$ cat config.mk
export PLATFORM = ihp-sg13g2
export DESIGN_NAME = lifo_stack
export DESIGN_NICKNAME = d
export VERILOG_FILES = /design/src/rtl/lifo_stack.sv
export SDC_FILE = /design/constraint.sdc
export NUM_CORES = 1
export LEC_CHECK = 0
export BUFFER_PORTS_ARGS = -buffer_cell sg13g2_buf_2
export CORE_ASPECT_RATIO = 2
export CORE_UTILIZATION = 40
export CTS_BUF_LIST = sg13g2_buf_2
export DETAILED_ROUTE_END_ITERATION = 7
export PLACE_DENSITY = 0.64
export SLEW_MARGIN = 20
export SYNTH_ARGS = -nofsm -noshare
export SYNTH_HDL_FRONTEND = slang
export SYNTH_SLANG_ARGS = --single-unit
$ cat constraint.sdc
create_clock -name clk -period 1.5 [get_ports clk]
set_input_delay 0.225 -clock clk [delete_from_list [all_inputs] [get_ports clk]]
set_output_delay 0.225 -clock clk [all_outputs]
set_load 0.01 [all_outputs]
$ cat src/rtl/lifo_stack.sv
// ---------------------------------------------------------------------------
// lifo_stack -- single-clock LIFO (stack) with registered pop data.
//
// Optional build macro: LIFO_ERR_FLAG_EN
//   defined   : overflow/underflow are sticky error flags, cleared only by reset
//   undefined : overflow/underflow ports exist but are tied to 0
//
// Parameters
//   WIDTH  data word width
//   DEPTH  number of entries (power of two, >= 2)
//   PTR_W  log2(DEPTH); the stack pointer is PTR_W+1 bits so it can hold DEPTH
//
// Ports
//   clk         rising-edge clock
//   reset       asynchronous, active-high reset
//   push, din   write request / data, written on top of the stack
//   pop         read request, top entry removed and presented on dout
//   dout        registered pop data, held between accepted pops
//   dout_valid  one-cycle pulse after each accepted pop
//   count       number of entries held (0..DEPTH)
//   full/empty  decoded from the registered stack pointer
//   overflow    sticky: push refused while full
//   underflow   sticky: pop refused while empty
// ---------------------------------------------------------------------------
module lifo_stack #(
    parameter int WIDTH = 8,
    parameter int DEPTH = 8,
    parameter int PTR_W = 3
) (
    input  logic             clk,
    input  logic             reset,
    input  logic             push,
    input  logic             pop,
    input  logic [WIDTH-1:0] din,
    output logic [WIDTH-1:0] dout,
    output logic             dout_valid,
    output logic [PTR_W:0]   count,
    output logic             full,
    output logic             empty,
    output logic             overflow,
    output logic             underflow
);

    localparam logic [PTR_W:0] DEPTH_C = (PTR_W+1)'(DEPTH);
    localparam logic [PTR_W:0] ZERO_C  = {(PTR_W+1){1'b0}};
    localparam logic [PTR_W:0] ONE_C   = (PTR_W+1)'(1'b1);

    logic [WIDTH-1:0] mem_r [DEPTH];
    logic [PTR_W:0]   sp_r;
    logic [PTR_W:0]   sp_nxt_s;
    logic [PTR_W-1:0] top_idx_s;
    logic [PTR_W-1:0] wr_idx_s;
    logic             full_s;
    logic             empty_s;
    logic             pop_acc_s;
    logic             push_acc_s;
    logic [WIDTH-1:0] dout_r;
    logic             dout_valid_r;

    assign full_s  = (sp_r == DEPTH_C);
    assign empty_s = (sp_r == ZERO_C);
    // Low pointer bits minus one wrap to DEPTH-1 when sp == DEPTH, which is
    // exactly the top entry of a full stack.
    assign top_idx_s = sp_r[PTR_W-1:0] - PTR_W'(1'b1);

    // Accept/refuse decisions, write address and next stack pointer.
    always_comb begin
        pop_acc_s  = 1'b0;
        push_acc_s = 1'b0;
        wr_idx_s   = sp_r[PTR_W-1:0];
        sp_nxt_s   = sp_r;
        if (pop && !empty_s) begin
            pop_acc_s = 1'b1;
        end else begin
            pop_acc_s = 1'b0;
        end
        // A push while full is still accepted when paired with an accepted pop
        // (replace-top); a push paired with a refused pop behaves as push only.
        if (push && (pop_acc_s || !full_s)) begin
            push_acc_s = 1'b1;
        end else begin
            push_acc_s = 1'b0;
        end
        if (pop_acc_s) begin
            wr_idx_s = top_idx_s;
        end else begin
            wr_idx_s = sp_r[PTR_W-1:0];
        end
        if (push_acc_s && !pop_acc_s) begin
            sp_nxt_s = sp_r + ONE_C;
        end else if (pop_acc_s && !push_acc_s) begin
            sp_nxt_s = sp_r - ONE_C;
        end else begin
            sp_nxt_s = sp_r;
        end
    end

    // Stack pointer and registered pop data.
    always_ff @(posedge clk or posedge reset) begin
        if (reset) begin
            sp_r         <= ZERO_C;
            dout_r       <= {WIDTH{1'b0}};
            dout_valid_r <= 1'b0;
        end else begin
            sp_r         <= sp_nxt_s;
            dout_valid_r <= pop_acc_s;
            if (pop_acc_s) begin
                dout_r <= mem_r[top_idx_s];
            end else begin
                dout_r <= dout_r;
            end
        end
    end

    // Storage array: not reset; writes are suppressed while reset is high so a
    // push in flight during reset is discarded.
    always_ff @(posedge clk) begin
        if (push_acc_s && !reset) begin
            mem_r[wr_idx_s] <= din;
        end
    end

`ifdef LIFO_ERR_FLAG_EN
    logic overflow_r;
    logic underflow_r;

    // Sticky error flags, cleared only by reset.
    always_ff @(posedge clk or posedge reset) begin
        if (reset) begin
            overflow_r  <= 1'b0;
            underflow_r <= 1'b0;
        end else begin
            if (push && !pop && full_s) begin
                overflow_r <= 1'b1;
            end else begin
                overflow_r <= overflow_r;
            end
            if (pop && empty_s) begin
                underflow_r <= 1'b1;
            end else begin
                underflow_r <= underflow_r;
            end
        end
    end

    assign overflow  = overflow_r;
    assign underflow = underflow_r;
`else
    assign overflow  = 1'b0;
    assign underflow = 1'b0;
`endif

    assign dout       = dout_r;
    assign dout_valid = dout_valid_r;
    assign count      = sp_r;
    assign full       = full_s;
    assign empty      = empty_s;

endmodule
* Word-level counts from Yosys, hierarchy flattened
Memories as Yosys holds them, arrays and structs flattened. A register that Yosys moved wholly into a read port is not among the register bits. Index checks and enable logic that the tools add are counted.
Storage, ports and cells: register bits 5, bits in latches 0, memory bits (writable) 64, memory bits (read-only) 0, bits of input ports 12, output and inout bits 17, memories 1
Memories:
- mem_r | words 8, bits a word 8, read ports 1, clocked after memory_dff 1, write ports 1, line 48 | logic [WIDTH-1:0] mem_r [DEPTH];
Operators by class: add/subtract/negate cells 3, multipliers 0, divide/modulo/power cells 0, magnitude comparators 0, equality and inequality tests 1, shifts and indexed selects 0, mux-type cells 7, bitwise logic cells 0, reduce and logical (&&, ||, !) cells 13
Operators by type and width (number):
- 4-bit two-way mux | 2
- 1-bit logical AND | 5
- 1-bit logical NOT | 5
- 4-bit by 1-bit adder with 4-bit output, second input constant | 1
- 4-bit == test, second input constant | 1
- 4-bit logical NOT | 1
- 1-bit two-way mux | 4
- 4-bit by 1-bit subtractor with 4-bit output, second input constant | 1
- 3-bit two-way mux | 1
- 3-bit by 1-bit subtractor with 3-bit output, second input constant | 1
- 2-bit nonzero test | 1
- 1-bit logical OR | 1

* Depth between registers and ports, before layout
Gate-level depths: netlist of run 1.
word-level depth 11, gate-level depth with buffers 7, gate-level depth less buffers 5

* Least setup slack after synthesis of run 1
Ideal clock, no wire load.
path type reg2reg, from reg sp_r[0] (netlist: count[0]), to mem mem_r[3][7], library setup time 0.122 ns, arrival 1.069 ns, required time 1.378 ns, setup slack 0.310 ns, cell stages (with the launch flop) 8, path buffers 2, cell sequence dfrbpq_1 > buf_16 > nor2_2 > nand2_1 > mux2_2 > and4_1 > buf_4 > mux2_1
Between the ends: longest elaborated chain between the ends 10, elaborated cells between the ends (all ways) 14, those cells by class add/sub (1); eq/ne (1); mux (5); reduce/logical (7)
Ends and longest elaborated chain:
- start, declared | line 49 | logic [PTR_W:0] sp_r;
- start signal, assigned | line 105 | sp_r <= sp_nxt_s;
- 4-bit logical NOT | line 61 | assign empty_s = (sp_r == ZERO_C);
- 1-bit logical NOT | line 72 | if (pop && !empty_s) begin
- 1-bit logical AND | line 72
- 1-bit two-way mux | line 72
- 1-bit logical OR | line 79 | if (push && (pop_acc_s || !full_s)) begin
- 1-bit logical AND | line 79
- 1-bit two-way mux | line 79
- 1-bit logical AND | line 118 | if (push_acc_s && !reset) begin
- 1-bit two-way mux | line 118
- 1-bit two-way mux (not written as such) | line 119 | mem_r[wr_idx_s] <= din;
- end, declared | line 48
Parallel ways exist; a longest one is shown, timed or not.

* Worst setup path after layout of run 1
from reg sp_r[2] (netlist: count[2]), to out count[2]
RTL lines:
- end, declared | line 37 | output logic [PTR_W:0] count,
No word-level cell between the ends.

==> impl_metrics.ini, run 1 <==
[layout]
num_antenna_cells = 0
drive_above_1_share_pct = 14.5
n_fill_cell = 967
multi_input_area_mm2 = 0.00269
area_growth_pct = 13.4
seqCellArea_mm2 = 0.00377
fin_cells = 415
nNetsFinal = 426

[detailed_routing]
drcViolationCount = 0
wl_per_cell_um = 28.4
vias_per_cell = 6.04
dr.pass1.iters = 4
metal2_length_um = 6570
dr.first_iter.drc_count = 99
wl_metal3_um = 4730
drt-total-wl_um = 11800
ant_nets = 0
dr_wl_metal4_um = 495
num_vias = 2505

[floorplanning]
rows = 48
coreArea_mm2 = 0.0165
tap_cells = 0
fp.dieH_um = 218
die_x_um = 127
fp.dieArea_mm2 = 0.0277
io_pins = 29
start_util_pct = 40.6

[placement]
place_inst = 395
gp_congestion = 0.455
dp_hpwl_um = 8880
port_buffers = 26

[sta]
hold_slack_ns = 0.130
worstMarginPinSlew_ns = 0.277
fin_worst_skew_ns = 0.00887
post-route-min-period_ns = 1.32
relSlewSlack_pct = 88.9
finalSetupViolCount = 0
finalCritPeriodShare_pct = 87.9
slew_viol_final = 0
rsz0062_at_grt = false
finalHoldViolCount = 0
drv_fanout = 1
final.setup.tns_ns = 0
clock.fmax_mhz = 759

[critical_path]
path_cells = buf_1, buf_1, buf_2
crit_arrival_ns = 1.09
cp_common_cell = buf_1
cp.required_ns = 1.27
critPathMaxFanout = 6
critPathKind = flip-flop to output pin
startpoint_type = flip-flop
slowest_delay_ns = 0.26
critPathSlowestCell = dfrbpq_1
worstSetupEndpointType = output pin

[synth]
avgSynthCellArea_um2 = 22.9
ys_seq_area_share_pct = 56.1
yosysTopAreaCell = dfrbpq_1
synthTopCellsByArea = dfrbpq_1 (56%), mux2_1 (19%), mux4_1 (4.5%)
synth_cell_type_count = 34
synth_seq_cells = 77
synthCells = 294
synthTopCellsByCount = dfrbpq_1 (77), mux2_1 (70), o21ai_1 (19)
synthFlopType = dfrbpq_1
synth_top_cell_area_share_pct = 56.1
synth.most_common_cell = dfrbpq_1
syn-cell-area_mm2 = 0.00672
yosysWarnings = 1

[grt]
grt_max_degree = 17
metal4_usage_pct = 0
antenna_found_initial = 0
overflow = 0
grt_busiest_layer = Metal2
gr-usage-metal3_pct = 8.78
first_global_vias = 2620
metal2_usage_pct = 17.1
track_usage_pct = 6.24
grt_first_pass_wirelength_um = 18100

[pwr]
swShare_pct = 23.9
power_frac_clock_pct = 9.2
p_int_mw = 5.47
max-vdd-ir-drop_v = 0.00492
p_sw_mw = 1.72
p_leak_nw = 595
seq_power_share_pct = 61.7
power_density_mw_per_mm2 = 944
combPwrFrac_pct = 29.1

[clock_tree]
clkLatencyLatePin_ns = 0.33
cts_resized = 0
root_buffer = buf_2
clk_transition_reported_paths_ns = 0.07
numCtsBuffers = 17
cts_setup_buffers = 0
cts_hold_buf = 0
cts.sinks = 77
cts_buffer_depth = 2
cts_max_level = 4
cts_tree = built

[run]
maxCapViolations = 0

[min_path]
hold_class = input pin to flip-flop

[status]
outcome = finished with violations
violations = fanout limit
==> critical path, delay by kind of cell, from the launching register on <==
family / cells / cell delay (ns)
flops: 1 / 0.26
buf+inv: 3 / 0.50
==> path summary, 6_finish.rpt <==
check,from,to,slack [ns],depth (start not counted)
worst max-delay path,count[2]$_DFFE_PP0P_,count[2],0.18,3
worst min-delay path,din[6],mem_r[1][6]$_DFFE_PP_,0.13,2
worst max register to register,count[0]$_DFFE_PP0P_,mem_r[6][3]$_DFFE_PP_,0.20,6
worst min register to register,dout[7]$_DFFE_PP0P_,dout[7]$_DFFE_PP0P_,0.30,2
max in group asynchronous,reset,dout[2]$_DFFE_PP0P_,0.84,4
min in group asynchronous,reset,count[1]$_DFFE_PP0P_,0.33,3
==> registers in the layout (all words and copies together) (netlist names) <==
register / count
dout: 8
count: 4
dout_valid: 1
mem_r: 64
==> power by group through the flow <==
stage | registers (mW) | clock network [mW] | logic (mW)
floorplan | 4.40 | 0 | 1.62
CTS | 4.45 | 0.677 | 2.11
detailed placement | 4.50 | 0 | 2.10
global route | 4.51 | 0.759 | 2.30
global placement | 4.49 | 0 | 2.06
finish | 4.44 | 0.658 | 2.10
==> final cells by class <==
class	instances	area share (%)
flip-flops and latches	77	49.5
multi-input cells	192	35.3
tie cells	66	6.29
repair buffers	54	6.07
clock buffers	17	2.02
inverters	6	0.595
clock inverters	3	0.214
==> cells by family (layout without fill, tap and decap cells) <==
logic type      after synthesis  after routing  share of synthesized area, %
compound gates               42             42                          6.23
mux                          79             79                          23.7
xor+xnor                      3              3                         0.648
other cells                   2             66                         0.216
buf+inv                      23             80                          3.64
flops                        77             77                          56.1
simple gates                 68             68                          9.42
==> stage by stage <==
step                power (mW)  area (µm²)  utilization, %  setup WS, ns
finish                    7.19        7620            46.1         0.182
floorplan                 6.02        7190               -         0.310
detailed placement        6.60        7450            45.0         0.224
CTS                       7.24        7620            46.1         0.161
global placement          6.55        7450            45.0         0.242
global route              7.58        7620            46.1        0.0347
==> per-layer routing <==
layer / share of wire (%) / vias to the layer above
Metal5: 0 / -
Metal2: 56 / 1152
Metal1: - / 1295
Metal4: 4.2 / 0
Metal3: 40 / 58
==> layout by cell type (no fill, tap or decap) <==
master | synthesis | routed
dfrbpq_1 | 77 | 77
mux2_1 | 70 | 70
tiehi | 1 | 64
buf_2 | 9 | 48
buf_1 | 4 | 21
o21ai_1 | 19 | 19
nand2_1 | 18 | 18
nor2_1 | 12 | 12
a21oi_1 | 10 | 10
inv_1 | 5 | 8
a22oi_1 | 8 | 8
mux4_1 | 8 | 8
nand2b_1 | 6 | 6
nand3b_1 | 5 | 5
nor3_1 | 4 | 4
a221oi_1 | 3 | 3
or3_1 | 3 | 3
nor2_2 | 3 | 3
xnor2_1 | 3 | 3
nand3_1 | 3 | 3
and2_1 | 3 | 3
nor2b_2 | 2 | 2
a21o_1 | 2 | 2
nor2b_1 | 2 | 2
nor3_2 | 2 | 2
and4_1 | 2 | 2
tielo | 1 | 2
buf_4 | 3 | 2
inv_8 | 1 | 1
or2_1 | 1 | 1
mux2_2 | 1 | 1
nor4_1 | 1 | 1
nand2_2 | 1 | 1
(Power assumes the default switching activity.)
==> run 2: changes to the inputs <==
CTS_BUF_LIST = sg13g2_buf_16   (was sg13g2_buf_2)
==> run 2 against run 1 <==
Effect of this change:
- the run still ends with fanout limit unresolved
- critical endpoint is now mem_r[6][3]$_DFFE_PP_
- largest cell class unchanged
- hold slack improved by 0.13 ns
- clock-buffer cell count unchanged
- die area unchanged
- flip-flop and latch count unchanged
- fmax increased by 3.5%
==> impl_metrics.ini, run 2 (synthesized netlist as in run 1, its figures left out) <==
[floorplanning]
fp.dieArea_mm2 = 0.0277
coreArea_mm2 = 0.0165
io_pins = 29
die_x_um = 127
tap_cells = 0
rows = 48
start_util_pct = 40.6
fp.dieH_um = 218

[critical_path]
cp-startpoint = count[0]$_DFFE_PP0P_
crit_path_end = mem_r[6][3]$_DFFE_PP_
worstReg2RegEnd = mem_r[6][3]$_DFFE_PP_
critPathKind = flip-flop to flip-flop
critPathMaxFanout = 8
startpoint_type = flip-flop
crit_arrival_ns = 1.37
r2r-start = count[0]$_DFFE_PP0P_
cp.required_ns = 1.59
reg2reg_depth = 6
rrSetupSlack_ns = 0.23
worstSetupEndpointType = flip-flop

[sta]
finalCritPeriodShare_pct = 84.9
worstMarginPinSlew_ns = 0.272
rsz0062_at_grt = false
relSlewSlack_pct = 89.2
fin_worst_skew_ns = 0.00395
slew_viol_final = 0
hold_slack_ns = 0.259
drv_fanout = 1
finalHoldViolCount = 0
final.setup.tns_ns = 0
clock.fmax_mhz = 785
post-route-min-period_ns = 1.27
finalSetupViolCount = 0

[clock_tree]
clkLatencyLatePin_ns = 0.21
cts_hold_buf = 0
cts_resized = 0
cts_tree = built
cts.sinks = 77
clk_transition_reported_paths_ns = 0.02
numCtsBuffers = 17
cts_max_level = 4
cts_setup_buffers = 0
root_buffer = buf_16
cts_buffer_depth = 2

[run]
maxCapViolations = 0

[detailed_routing]
wl_per_cell_um = 28.6
num_vias = 2486
ant_nets = 0
wl_metal3_um = 4700
drcViolationCount = 0
drt-total-wl_um = 11900
dr_wl_metal4_um = 433
metal2_length_um = 6730
vias_per_cell = 5.99
dr.first_iter.drc_count = 104
dr.pass1.iters = 4

[pwr]
power_density_mw_per_mm2 = 1070
power_mw = 8.85
max-vdd-ir-drop_v = 0.00754
p_leak_nw = 577

[grt]
metal4_usage_pct = 0.218
grt_busiest_layer = Metal2
grt_max_degree = 17
gr-usage-metal3_pct = 8.89
overflow = 0
antenna_found_initial = 0
metal2_usage_pct = 17.1
track_usage_pct = 6.33
grt_first_pass_wirelength_um = 18300
first_global_vias = 2631

[min_path]
hold_class = input pin to flip-flop
hold_depth = 2

[status]
violations = fanout limit
outcome = finished with violations

[layout]
n_fill_cell = 918
post-route-util_pct = 49.8
layout_common_cells = dfrbpq_1 (77), mux2_1 (70), tiehi (64)
top_register = mem_r
seqCellArea_mm2 = 0.00377
area_growth_pct = 22.5
drive_above_1_share_pct = 14.5
layout_commonest_cell = dfrbpq_1
largest_register_ffs = 64
nNetsFinal = 426
multi_input_area_mm2 = 0.00269
num_antenna_cells = 0

[placement]
dp_hpwl_um = 8880
gp_congestion = 0.455
port_buffers = 26
## run 2: cell count changes in the layout (fill, tap and decap cells not counted)
cell,change
buf_16,+17
buf_2,-17
## run 2: power breakdown
part / total [mW] / internal, mW / switching, mW
Sequential: 4.47 / 4.13 / 0.345
Combinational: 2.09 / 1.15 / 0.940
Clock: 2.29 / 1.64 / 0.652
Total: 8.85 / 6.91 / 1.94
## run 2: how the worst min path moves through the flow
stage	to	startpoint	slack, ns
6_report	mem_r[1][6]$_DFFE_PP_	din[6]	0.26
5_1_grt	mem_r[5][2]$_DFFE_PP_	din[2]	0.23
4_1_cts	mem_r[5][2]$_DFFE_PP_	din[2]	0.23
3_5_place_dp	dout[3]$_DFFE_PP0P_	dout[3]$_DFFE_PP0P_	0.28
3_3_place_gp	dout[5]$_DFFE_PP0P_	dout[5]$_DFFE_PP0P_	0.27
2_1_floorplan	dout[7]$_DFFE_PP0P_	dout[7]$_DFFE_PP0P_	0.29
## run 2: cell type report
class | instances | share of cell area [%]
sequential | 77 | 45.8
multi-input combinational | 192 | 32.7
clock buffer | 17 | 9.36
tie | 66 | 5.81
timing repair buffer | 54 | 5.62
inverter | 6 | 0.551
clock inverter | 3 | 0.198
## run 2: through the flow
stage	worst slack (ns)	area [µm²]	cells
floorplan	0.310	7190	358
global placement	0.242	7450	395
detailed placement	0.224	7450	395
CTS	0.211	8240	415
global route	0.118	8240	415
finish	0.226	8240	415
## run 2: critical path, stage by stage, from the launching register on
cell and delay (ns):
dfrbpq_1 0.22, buf_2 0.17, inv_8 0.04, nand2_1 0.03, nand3b_1 0.16, or3_1 0.33
mux2_1 0.18
## run 2: metal layers
layer	vias up	part of all wire, %
Metal1	1303	-
Metal2	1132	57
Metal3	51	40
Metal4	0	3.7
Metal5	-	0
==> run 3: changes to the inputs <==
clock period = 1.2 ns   (was 1.5 ns; I/O delays follow)
==> run 3 against run 2 <==
Effect of this change:
- the run still ends with fanout limit unresolved
- cell count increased by 5.5%
- sequential power increased by 25%
- critical path type unchanged
- flip-flop and latch count unchanged
- design area increased by 4.4%
- combinational power increased by 39%
- critical endpoint is now mem_r[6][0]$_DFFE_PP_
- die area unchanged
- global-route usage increased by 0.22 points
==> impl_metrics.ini, run 3 (synthesized netlist as in run 1, its figures left out) <==
[sta]
slew_viol_final = 0
hold_slack_ns = 0.216
drv_fanout = 1
rsz0062_at_grt = true
finalCritPeriodShare_pct = 94.5
fin_worst_skew_ns = 0.00689
finalSetupViolCount = 0
final.setup.tns_ns = 0
clock.fmax_mhz = 882
finalHoldViolCount = 0
relSlewSlack_pct = 90.3
post-route-min-period_ns = 1.13
worstMarginPinSlew_ns = 0.242

[layout]
area_growth_pct = 28.0
drive_above_1_share_pct = 17.1
layout_common_cells = dfrbpq_1 (74), mux2_1 (70), tiehi (64)
n_fill_cell = 883
top_register = mem_r
largest_register_ffs = 64
num_antenna_cells = 0
layout_commonest_cell = dfrbpq_1
nNetsFinal = 449

[clock_tree]
cts_buffer_depth = 2
clkLatencyLatePin_ns = 0.21
root_buffer = buf_16
clk_transition_reported_paths_ns = 0.02
cts_hold_buf = 0
cts_tree = built
cts.sinks = 77
numCtsBuffers = 17
cts_max_level = 4

[min_path]
hold_class = input pin to flip-flop
worstHoldEndpoint = mem_r[3][3]$_DFFE_PP_
hold_depth = 2
hp-start = din[3]

[grt]
track_usage_pct = 6.55
grt_max_degree = 17
antenna_found_initial = 0
grt_first_pass_wirelength_um = 19000
first_global_vias = 2731
overflow = 0

[critical_path]
path_cells = buf_8, inv_8, nor2_2, nand3b_1, buf_4, or3_1, buf_1, mux2_1
crit_buf_inv = 4
slowest_delay_ns = 0.22
reg2reg_depth = 8
critPathSlowestCell = dfrbpq_2
critPathKind = flip-flop to flip-flop
crit_arrival_ns = 1.23
startpoint_type = flip-flop
worstSetupEndpointType = flip-flop
cp.required_ns = 1.29
cpLargestDelayFamily = buffers and inverters
cp-startpoint = count[0]$_DFFE_PP0P_
r2r-start = count[0]$_DFFE_PP0P_
rrSetupSlack_ns = 0.07
critPathMaxFanout = 6
worstReg2RegEnd = mem_r[6][0]$_DFFE_PP_

[pwr]
power_density_mw_per_mm2 = 1320
power_mw = 11.4
p_leak_nw = 565
max-vdd-ir-drop_v = 0.0135

[placement]
port_buffers = 26
dp_hpwl_um = 9290
gp_congestion = 0.453

[floorplanning]
rows = 48
tap_cells = 0
coreArea_mm2 = 0.0165
io_pins = 29
fp.dieH_um = 218
fp.dieArea_mm2 = 0.0277
die_x_um = 127
start_util_pct = 40.6

[detailed_routing]
num_vias = 2553
ant_nets = 0
dr.first_iter.drc_count = 120
vias_per_cell = 5.83
drt-total-wl_um = 12300
wl_per_cell_um = 28.1
dr.pass1.iters = 4
drcViolationCount = 0

[run]
maxCapViolations = 0

[status]
outcome = finished with violations
violations = fanout limit
-- run 3: changes by cell type in the layout (fill, tap and decap cells not counted), sizes merged --
| cell | before | now |
|---|---|---|
| buf | 71 | 94 |
-- run 3: final cells by class --
class / instances / area [µm²] / area share (%)
sequential: 77 / 3780 / 43.9
multi-input combinational: 192 / 2710 / 31.4
timing repair buffer: 77 / 806 / 9.37
clock buffer: 17 / 771 / 8.96
tie: 66 / 479 / 5.57
inverter: 6 / 47.2 / 0.548
clock inverter: 3 / 16.3 / 0.190
-- run 3: power breakdown --
group	total, mW	switching [mW]	internal, mW
registers	5.60	0.437	5.17
logic	2.90	1.26	1.64
clock network	2.89	0.845	2.05
total	11.4	2.55	8.85
-- run 3: layer usage --
layer   vias up  GRT usage, %  wire length (µm)
Metal5        -             0                 0
Metal4        0             0               225
Metal3       35          9.00              4730
Metal2     1169          18.2              7370
Metal1     1349             -                 -
-- run 3: through the flow --
stage                     instance area [µm²]  cells  setup WS [ns]  utilization (%)
final                                    8600    438         0.0663             52.0
after global routing                     8600    438        -0.0180             52.0
after CTS                                8520    431       -0.00734             51.5
after detailed placement                 7720    410       -0.00219             46.6
after global placement                   7720    410         0.0116             46.6
after floorplan                          7190    358        0.00969                -
-- run 3: worst max-delay path by stage --
stage	end	depth (start not counted)	slack, ns
floorplan	mem_r[3][7]$_DFFE_PP_	7	0.01
global placement	mem_r[0][2]$_DFFE_PP_	7	0.01
detailed placement	mem_r[3][2]$_DFFE_PP_	6	-0.002
CTS	mem_r[3][7]$_DFFE_PP_	6	-0.007
global route	mem_r[7][3]$_DFFE_PP_	7	-0.02
finish	mem_r[6][0]$_DFFE_PP_	8	0.07
-- run 3: repair_timing --
item,4_1_cts,5_1_grt
gates resized for setup,0,8
setup buffers,1,7
endpoints found under the setup margin,10,55
pin swaps,1,6
